`config.mk`:
```
export PLATFORM = asap7
export DESIGN_NAME = lsq_param
export DESIGN_NICKNAME = d
export VERILOG_FILES = /design/src/rtl/lsq_param.sv
export SDC_FILE = /design/constraint.sdc
export NUM_CORES = 2
export LEC_CHECK = 0
export ABC_CLOCK_PERIOD_IN_PS = 1230
export BUFFER_PORTS_ARGS = -buffer_cell BUFx2_ASAP7_75t_R
export CORE_MARGIN = 1
export CORE_UTILIZATION = 46
export CORNER = TC
export CTS_CLUSTER_DIAMETER = 40
export DETAILED_ROUTE_END_ITERATION = 16
export PLACE_DENSITY_LB_ADDON = 0.25
export SETUP_SLACK_MARGIN = 20.0
export SLEW_MARGIN = 25
export SYNTH_ARGS = -nofsm -noshare
export SYNTH_HDL_FRONTEND = slang
export SYNTH_SLANG_ARGS = --single-unit
```
`constraint.sdc`:
```
# times in ps, capacitances in fF
create_clock -name clk -period 1230 [get_ports clk]
set_input_delay 123 -clock clk [delete_from_list [all_inputs] [get_ports clk]]
set_output_delay 123 -clock clk [all_outputs]
set_load 3 [all_outputs]
```
`src/rtl/lsq_param.sv`:
```
// lsq_param: in-order load/store queue between dispatch, CDB, ROB and memory.
// Buffers up to DEPTH memory ops, resolves operands by snooping CDB_PORTS
// broadcast channels plus its own load broadcast, and issues one access at a
// time over a valid/ready request with a single-cycle response pulse.
// Ports: clk/rst_n; disp_* dispatch (disp_ready_out = count_out != DEPTH);
// cdb_* packed snoop channels; commit_* ROB commit; rollback_in flush;
// mem_req_*/mem_resp_* memory side; bc_* load result broadcast;
// count_out occupancy; err_out sticky commit-order error.
// Optional feature macro: LSQ_IO_GUARD_EN (loads at/above IO_BASE wait for commit).
module lsq_param #(
  parameter int unsigned DEPTH     = 8,
  parameter int unsigned TAG_W     = 4,
  parameter int unsigned CDB_PORTS = 2,
  parameter logic [31:0] IO_BASE   = 32'h0003_0000
) (
  input  logic                        clk,
  input  logic                        rst_n,
  input  logic                        disp_valid_in,
  output logic                        disp_ready_out,
  input  logic                        disp_is_store_in,
  input  logic [2:0]                  disp_funct_in,
  input  logic [TAG_W-1:0]            disp_tag_in,
  input  logic [TAG_W-1:0]            disp_qj_in,
  input  logic [31:0]                 disp_vj_in,
  input  logic [TAG_W-1:0]            disp_qk_in,
  input  logic [31:0]                 disp_vk_in,
  input  logic [31:0]                 disp_imm_in,
  input  logic [CDB_PORTS-1:0]        cdb_valid_in,
  input  logic [CDB_PORTS*TAG_W-1:0]  cdb_tag_in,
  input  logic [CDB_PORTS*32-1:0]     cdb_data_in,
  input  logic                        commit_valid_in,
  input  logic [TAG_W-1:0]            commit_tag_in,
  input  logic                        rollback_in,
  output logic                        mem_req_valid_out,
  input  logic                        mem_req_ready_in,
  output logic                        mem_req_we_out,
  output logic [31:0]                 mem_req_addr_out,
  output logic [1:0]                  mem_req_size_out,
  output logic [31:0]                 mem_req_wdata_out,
  input  logic                        mem_resp_valid_in,
  input  logic [31:0]                 mem_resp_rdata_in,
  output logic                        bc_valid_out,
  output logic [TAG_W-1:0]            bc_tag_out,
  output logic [31:0]                 bc_data_out,
  output logic [$clog2(DEPTH):0]      count_out,
  output logic                        err_out
);

  localparam int unsigned PTR_W = $clog2(DEPTH);
  localparam int unsigned CNT_W = PTR_W + 1;

`ifdef LSQ_IO_GUARD_EN
  localparam bit IO_GUARD = 1'b1;
`else
  localparam bit IO_GUARD = 1'b0;
`endif

  typedef struct packed {
    logic             is_store;
    logic [2:0]       funct;
    logic [TAG_W-1:0] tag;
    logic [TAG_W-1:0] qj;
    logic [31:0]      vj;
    logic [TAG_W-1:0] qk;
    logic [31:0]      vk;
    logic [31:0]      imm;
    logic             committed;
  } entry_t;

  typedef enum logic [1:0] {IDLE, REQ, WAIT, DRAIN} state_t;

  entry_t           ent [DEPTH];
  entry_t           new_ent, hd, cm;
  state_t           state, state_n;
  logic [CNT_W-1:0] head, tail, commit_cnt;
  logic [CNT_W-1:0] head_n, tail_n, commit_cnt_n, occ_cnt, cm_idx;
  logic [31:0]      hd_addr;
  logic             hd_io, hd_ready;
  logic             issue_c, disp_acc_c, cm_c, cm_in_range, cm_mark, cm_err;
  logic             req_valid_n, bc_fire_c, kill_c;
  logic             fl_load, fl_committed;
  logic [TAG_W-1:0] fl_tag;
  logic [2:0]       fl_funct;

  // Operand resolve against CDB and own broadcast; lowest channel wins.
  function automatic logic [TAG_W+31:0] snoop(input logic [TAG_W-1:0] t,
                                              input logic [31:0] v);
    logic [TAG_W+31:0] r;
    r = {t, v};
    if (t != '0) begin
      if (bc_valid_out && bc_tag_out == t) r = {{TAG_W{1'b0}}, bc_data_out};
      for (int i = int'(CDB_PORTS) - 1; i >= 0; i--)
        if (cdb_valid_in[i] && cdb_tag_in[i*TAG_W +: TAG_W] == t)
          r = {{TAG_W{1'b0}}, cdb_data_in[i*32 +: 32]};
    end
    return r;
  endfunction

  // Sign/zero extension of right-aligned load data.
  function automatic logic [31:0] load_ext(input logic [2:0] f, input logic [31:0] d);
    case (f[1:0])
      2'b00:   return f[2] ? {24'h0, d[7:0]}  : {{24{d[7]}}, d[7:0]};
      2'b01:   return f[2] ? {16'h0, d[15:0]} : {{16{d[15]}}, d[15:0]};
      default: return d;
    endcase
  endfunction

  assign occ_cnt        = tail - head;
  assign disp_ready_out = (count_out != CNT_W'(DEPTH));
  assign hd             = ent[head[PTR_W-1:0]];
  assign hd_addr        = hd.vj + hd.imm;
  assign hd_io          = (hd_addr >= IO_BASE);
  assign cm_idx         = head + commit_cnt;
  assign cm             = ent[cm_idx[PTR_W-1:0]];

  // Head issue eligibility.
  always_comb begin
    hd_ready = 1'b0;
    if (hd.is_store) hd_ready = hd.committed && (hd.qj == '0) && (hd.qk == '0);
    else             hd_ready = (hd.qj == '0) && (!(IO_GUARD && hd_io) || hd.committed);
  end

  assign issue_c     = (state == IDLE) && (occ_cnt != '0) && hd_ready && !rollback_in;
  assign disp_acc_c  = disp_valid_in && disp_ready_out && !rollback_in;
  assign cm_c        = commit_valid_in && !rollback_in;
  assign cm_in_range = (commit_cnt < occ_cnt);
  assign cm_err      = cm_c && (!cm_in_range || (cm.tag != commit_tag_in) ||
                                (!IO_GUARD && !cm.is_store));
  // A commit landing on the head popped this cycle has nothing left to mark.
  assign cm_mark     = cm_c && cm_in_range && !(issue_c && commit_cnt == '0);
  assign kill_c      = rollback_in && fl_load && !fl_committed;

  assign head_n       = head + CNT_W'(issue_c);
  assign tail_n       = rollback_in ? (head + commit_cnt) : (tail + CNT_W'(disp_acc_c));
  assign commit_cnt_n = commit_cnt + CNT_W'(cm_mark) - CNT_W'(issue_c && hd.committed);

  // New entry with same-cycle operand capture.
  always_comb begin
    new_ent           = '0;
    new_ent.is_store  = disp_is_store_in;
    new_ent.funct     = disp_funct_in;
    new_ent.tag       = disp_tag_in;
    new_ent.imm       = disp_imm_in;
    new_ent.committed = 1'b0;
    {new_ent.qj, new_ent.vj} = snoop(disp_qj_in, disp_vj_in);
    {new_ent.qk, new_ent.vk} = snoop(disp_qk_in, disp_vk_in);
  end

  // Entry storage: snoop, commit mark, allocate.
  always_ff @(posedge clk) begin
    for (int i = 0; i < int'(DEPTH); i++) begin
      {ent[i].qj, ent[i].vj} <= snoop(ent[i].qj, ent[i].vj);
      {ent[i].qk, ent[i].vk} <= snoop(ent[i].qk, ent[i].vk);
    end
    if (cm_mark)    ent[cm_idx[PTR_W-1:0]].committed <= 1'b1;
    if (disp_acc_c) ent[tail[PTR_W-1:0]] <= new_ent;
  end

  // FSM state register.
  always_ff @(posedge clk or negedge rst_n) begin
    if (!rst_n) state <= IDLE;
    else        state <= state_n;
  end

  // FSM next state; DRAIN finishes the handshake of a flushed load silently.
  always_comb begin
    state_n     = state;
    req_valid_n = mem_req_valid_out;
    bc_fire_c   = 1'b0;
    case (state)
      IDLE: if (issue_c) begin
        state_n     = REQ;
        req_valid_n = 1'b1;
      end
      REQ: begin
        if (mem_req_ready_in) begin
          state_n     = WAIT;
          req_valid_n = 1'b0;
        end
        if (kill_c) state_n = DRAIN;
      end
      WAIT: begin
        if (mem_resp_valid_in) begin
          state_n   = IDLE;
          bc_fire_c = fl_load && !kill_c;
        end else if (kill_c) begin
          state_n = DRAIN;
        end
      end
      DRAIN: begin
        if (mem_req_valid_out) begin
          if (mem_req_ready_in) req_valid_n = 1'b0;
        end else if (mem_resp_valid_in) begin
          state_n = IDLE;
        end
      end
      default: state_n = IDLE;
    endcase
  end

  // Pointers, request, in-flight and broadcast registers.
  always_ff @(posedge clk or negedge rst_n) begin
    if (!rst_n) begin
      head              <= '0;
      tail              <= '0;
      commit_cnt        <= '0;
      count_out         <= '0;
      err_out           <= 1'b0;
      mem_req_valid_out <= 1'b0;
      mem_req_we_out    <= 1'b0;
      mem_req_addr_out  <= '0;
      mem_req_size_out  <= '0;
      mem_req_wdata_out <= '0;
      fl_load           <= 1'b0;
      fl_committed      <= 1'b0;
      fl_tag            <= '0;
      fl_funct          <= '0;
      bc_valid_out      <= 1'b0;
      bc_tag_out        <= '0;
      bc_data_out       <= '0;
    end else begin
      head              <= head_n;
      tail              <= tail_n;
      commit_cnt        <= commit_cnt_n;
      count_out         <= tail_n - head_n;
      err_out           <= err_out | cm_err;
      mem_req_valid_out <= req_valid_n;
      bc_valid_out      <= bc_fire_c;
      if (issue_c) begin
        mem_req_we_out    <= hd.is_store;
        mem_req_addr_out  <= hd_addr;
        mem_req_size_out  <= hd.funct[1:0];
        mem_req_wdata_out <= hd.vk;
        fl_load           <= !hd.is_store;
        fl_committed      <= hd.committed;
        fl_tag            <= hd.tag;
        fl_funct          <= hd.funct;
      end
      if (bc_fire_c) begin
        bc_tag_out  <= fl_tag;
        bc_data_out <= load_ext(fl_funct, mem_resp_rdata_in);
      end
    end
  end

endmodule

```
==> results.md <==
| Metric | Value |
|---|---|
| Row count | 175 |
| Maximum number of pins on one net before global-route repair | 136 |
| CP startpoint kind | register |
| Ratio of cells with drive above 1 in the final layout | 34.8% |
| Number of port buffers | 339 |
| Clock skew | 16.5 ps |
| Setup repair after global routing missed its margin | no |
| Gate count after technology mapping | 8750 |
| Post-synthesis xor/xnor area fraction | 4.15% |
| Reg2reg setup slack | 311 ps |
| Power per cell area | 7940 mW/mm^2 |
| Die outline width | 49.6 um |
| Detailed-route vias per instance | 9.99 |
| CP bufs+invs | 4 |
| Number of hold-repair buffers added at the cts stage | 0 |
| DP Area | 0.00103 sq mm |
| Starting utilization of the core area | 46.3% |
| Number of distinct standard cells referenced by the synthesized netlist | 46 |
| Clock tree from TritonCTS | done |
| M2 layer wirelength in the final routing | 11.7 mm |
| Synth Register Bits | 1035 |
| Delay contributed by the slowest stage of the critical path | 94 ps |
| Capturing element type of the critical path | register |
| Count of vias placed by the detailed router | 90000 |
| Tightest slew margin relative to the limit | 16.3% |
| Leading area contributor after synthesis | DFFHQNx1_ASAP7_75t_R |
| Max Root-Sink Buffers | 3 |
| Clock Sink Count | 1035 |
| Max stage delay cell, worst path | DFFASRHQNx1_ASAP7_75t_R |
| Area share of and/or/nand/nor cells after synthesis | 19.8% |
| Total M4 wirelength after detailed routing | 7.32 mm |
| Number of detailed-routing iterations run before antenna repair | 5 |
| CP cell instances | BUFx10 > BUFx24 > BUFx6f > AND2x2 > OA211x2 > OR4x1 > AND2x2 > FAx1 > INVx1 > OA211x2 > OA211x2 > OA31x2 > AO221x1 > AO21x1 > AO21x1 > AO21x1 > XOR2x2 > OA21x2 |
| Warnings, synthesis | 1 |
| Last weighted congestion value of the routability-driven placer | 0.625 |
| Sequential standard cell area | 313 sq um |
| Final Hold Viols | 0 |
| Number of buffers added for setup after CTS | 0 |
| Netlist Area Pre-Place | 0.00104 sq mm |
| Fraction of registers with async set/reset | 12.7% |
| Summed negative setup slack over all endpoints | 0 ps |
| Wire length of the first global-routing pass | 50.5 mm |
| Die footprint | 0.00246 sq mm |
| Max rail drop VDD | 3480 uV |
| WL/cell | 4.16 um |
| Count of routing violations after the opening detailed-route iteration | 3100 |
| I/O pin count | 340 |
| Fraction of the mapped netlist area in adder cells | 0.440% |
| Via count of the first global-routing pass | 73200 |
| Routed Antenna Nets | 0 |
| Critical Path Source | head[1] |
| Share of the core filled with cells | 47.8% |
| Layout Area Growth over Synthesis | 3.13% |
| Number of failing setup endpoints in the final timing report | 0 |
| Status | complete, no violations |
| Complex-gate fraction of the synthesized area | 34.8% |
| Clock latency on the worst-skew pair | 114 ps |
| Most area-consuming cells after synthesis | DFFHQNx1_ASAP7_75t_R (25%), OA211x2_ASAP7_75t_R (14%), AO21x1_ASAP7_75t_R (8.0%), NAND2x1_ASAP7_75t_R (7.7%), BUFx2_ASAP7_75t_R (6.3%) |
| Total half-perimeter wirelength after legalization and detailed placement | 23.4 mm |
| Critical path fanouts, max | 74 |
| Seq/Total Area, Yosys | 30.1% |
| Final Slew Violations | 0 |
| Static leakage | 0.905 uW |
| Post-route DRC | 0 |
| Top achievable clock speed | 1090 MHz |
| TritonCTS buffer count | 60 |
| Total congestion overflow | 0 |
| Dominant delay contributor by cell family on the critical path | compound AO/OA/AOI/OAI gates |
| Nets@finish | 8763 |
| Ratio of final minimum period to clock period | 74.7% |
| Arr. time, crit path | 1004 ps |
| Worst Path Required | 1314 ps |
| Mapped Avg Cell Area | 0.119 sq um |
| Root buffer cell | BUFx16f_ASAP7_75t_R |
| Final design instance area without fill | 0.00107 sq mm |
| Clock transition time at the flip-flop clock pins of the worst setup and hold paths | 18 ps |
| Maximum capacitance violations | 0 |
| FILL cells | 11400 |
| CTS H-tree lvls | 2 |
| CTS-repair resized insts | 0 |
| Synth top area share | 25.3% |
| Antenna cell count | 0 |
| Die extent in y | 49.6 um |
| Combinational family with the most area after synthesis | compound AO/OA/AOI/OAI gates |
| Most used flip-flop cell after synthesis | DFFHQNx1_ASAP7_75t_R |
| Worst min path class | in -> async |
| Critical path type | reg -> reg |
| R2R Path Start | head[1] |
| Core area | 0.00225 sq mm |
| Total wire length after detailed routing | 37.5 mm |
| Slew at the pin with the worst max-slew slack | 268 ps |
| Routed length on M3 | 16.7 mm |
| Hold WS | 33.7 ps |
| Multi-input combinational cell area | 617 sq um |
| Minimum clock period after layout | 919 ps |
| Total power of the final layout | 8530 uW |
| All-layer global routing usage | 17.4% |
layer usage:
metal / vias up / global-route usage, % / part of all wire [%]
M1: 30000 / - / -
M6: 6 / 0.369 / 0.35
M4: 1199 / 8.29 / 20
M7: - / 0.0248 / 0.024
M2: 48800 / 39.2 / 31
M5: 69 / 4.60 / 4.5
M3: 9933 / 33.2 / 44
final timing paths:
kind	end	cells after the start
max in group asynchronous	mem_req_addr_out[1]	3
hold reg to reg	err_out	1
min in group clk	err_out	3
setup / recovery	mem_req_addr_out[24]	18
hold / removal	mem_req_wdata_out[11]	1
setup reg to reg	mem_req_addr_out[24]	18
cells in the final DEF, fill, tap and decap left out, types with 17 or more instances in the layout:
master | synthesis | final
AND2x2_ASAP7_75t_R | 359 | 359
AND3x1_ASAP7_75t_R | 53 | 53
AND4x1_ASAP7_75t_R | 37 | 37
AO21x1_ASAP7_75t_R | 952 | 950
AO221x1_ASAP7_75t_R | 246 | 246
AO222x2_ASAP7_75t_R | 70 | 70
AO32x1_ASAP7_75t_R | 89 | 89
AOI21x1_ASAP7_75t_R | 135 | 135
AOI22x1_ASAP7_75t_R | 34 | 34
BUFx16f_ASAP7_75t_R | 0 | 17
BUFx2_ASAP7_75t_R | 895 | 347
BUFx24_ASAP7_75t_R | 0 | 66
BUFx3_ASAP7_75t_R | 20 | 106
BUFx6f_ASAP7_75t_R | 5 | 38
DFFASRHQNx1_ASAP7_75t_R | 131 | 131
DFFHQNx1_ASAP7_75t_R | 904 | 904
INVx1_ASAP7_75t_R | 950 | 948
MAJx2_ASAP7_75t_R | 24 | 24
NAND2x1_ASAP7_75t_R | 915 | 915
NOR2x1_ASAP7_75t_R | 452 | 452
OA211x2_ASAP7_75t_R | 1207 | 1207
OA21x2_ASAP7_75t_R | 236 | 236
OA222x2_ASAP7_75t_R | 27 | 27
OAI21x1_ASAP7_75t_R | 57 | 57
OAI22x1_ASAP7_75t_R | 111 | 111
OR2x2_ASAP7_75t_R | 141 | 141
OR3x1_ASAP7_75t_R | 301 | 301
OR4x1_ASAP7_75t_R | 18 | 18
OR5x1_ASAP7_75t_R | 25 | 25
TIEHIx1_ASAP7_75t_R | 1 | 131
XNOR2x2_ASAP7_75t_R | 100 | 100
XOR2x2_ASAP7_75t_R | 166 | 166
layout make-up:
class	instances	share of cell area, %
Sequential cell	1035	29.2
Tie cell	131	0.534
Clock buffer	93	2.86
Multi-Input combinational cell	5837	57.5
Clock inverter	19	0.312
Timing Repair Buffer	511	4.56
Inverter	951	3.89
Tap cell	438	1.19
registers in the layout, summed over array words and instances, names as in the netlist:
register and cells:
ent 904, bc_data_out 32, mem_req_addr_out 32, mem_req_wdata_out 32
bc_tag_out 4, commit_cnt 4, count_out 4, fl_tag 4
head 4, tail 4, fl_funct 2, state 2
bc_valid_out 1, err_out 1, fl_committed 1, fl_load 1
mem_req_size_out 1, mem_req_valid_out 1, mem_req_we_out 1
synth_stat cells (all sizes together) (2+ instances only):
master     instances
AO21             952
AO22              13
XNOR2            102
OAI21             57
OAI22            111
OA21             236
NOR2             452
OR5               25
AO31               5
OR3              301
OA22               8
AND4              37
NAND2            915
INV              951
AOI22             34
OA31               2
OR2              141
DFFASRHQN        131
AO33               5
AND5              14
AND2             359
FA                 7
OR4               18
OA211           1207
AND3              53
DFFHQN           904
BUF              926
MAJ               24
AO32              89
AOI21            135
AO221            246
OA222             27
XOR2             167
AO211              4
NOR3              12
AOI211             8
AO222             70
kinds of logic (layout without fill, tap and decap cells):
group	after synthesis	after routing
AO/OA/AOI/OAI	3209	3209
flip-flops	1035	1035
adder cells (fa/ha/maj)	31	31
XOR/XNOR	269	269
AND/OR/NAND/NOR	2328	2328
other	1	131
buffers and inverters	1877	1574
worst reg2reg max path: stages (launching register included):
cell                     delay [ps]
DFFASRHQNx1_ASAP7_75t_R          94
BUFx10_ASAP7_75t_R               51
BUFx24_ASAP7_75t_R               58
BUFx6f_ASAP7_75t_R              125
AND2x2_ASAP7_75t_R               96
OA211x2_ASAP7_75t_R              56
OR4x1_ASAP7_75t_R                47
AND2x2_ASAP7_75t_R               28
FAx1_ASAP7_75t_R                 21
INVx1_ASAP7_75t_R                18
OA211x2_ASAP7_75t_R              42
OA211x2_ASAP7_75t_R              35
OA31x2_ASAP7_75t_R               31
AO221x1_ASAP7_75t_R              46
AO21x1_ASAP7_75t_R               36
AO21x1_ASAP7_75t_R               30
AO21x1_ASAP7_75t_R               27
XOR2x2_ASAP7_75t_R               33
OA21x2_ASAP7_75t_R               20
where the power goes:
part | switching, uW | internal (uW) | total [uW]
clock | 403 | 563 | 967
sequential | 432 | 1930 | 2360
combinational | 2500 | 2700 | 5200
total | 3330 | 5190 | 8530
metrics by stage:
| step | setup WS [ps] | cells |
|---|---|---|
| floorplan | 510 | 8880 |
| global placement | 396 | 8864 |
| detailed placement | 397 | 8866 |
| CTS | 396 | 8978 |
| global route | 286 | 9015 |
| finish | 311 | 9015 |
Note: power is estimated with default switching activity, not from simulation.
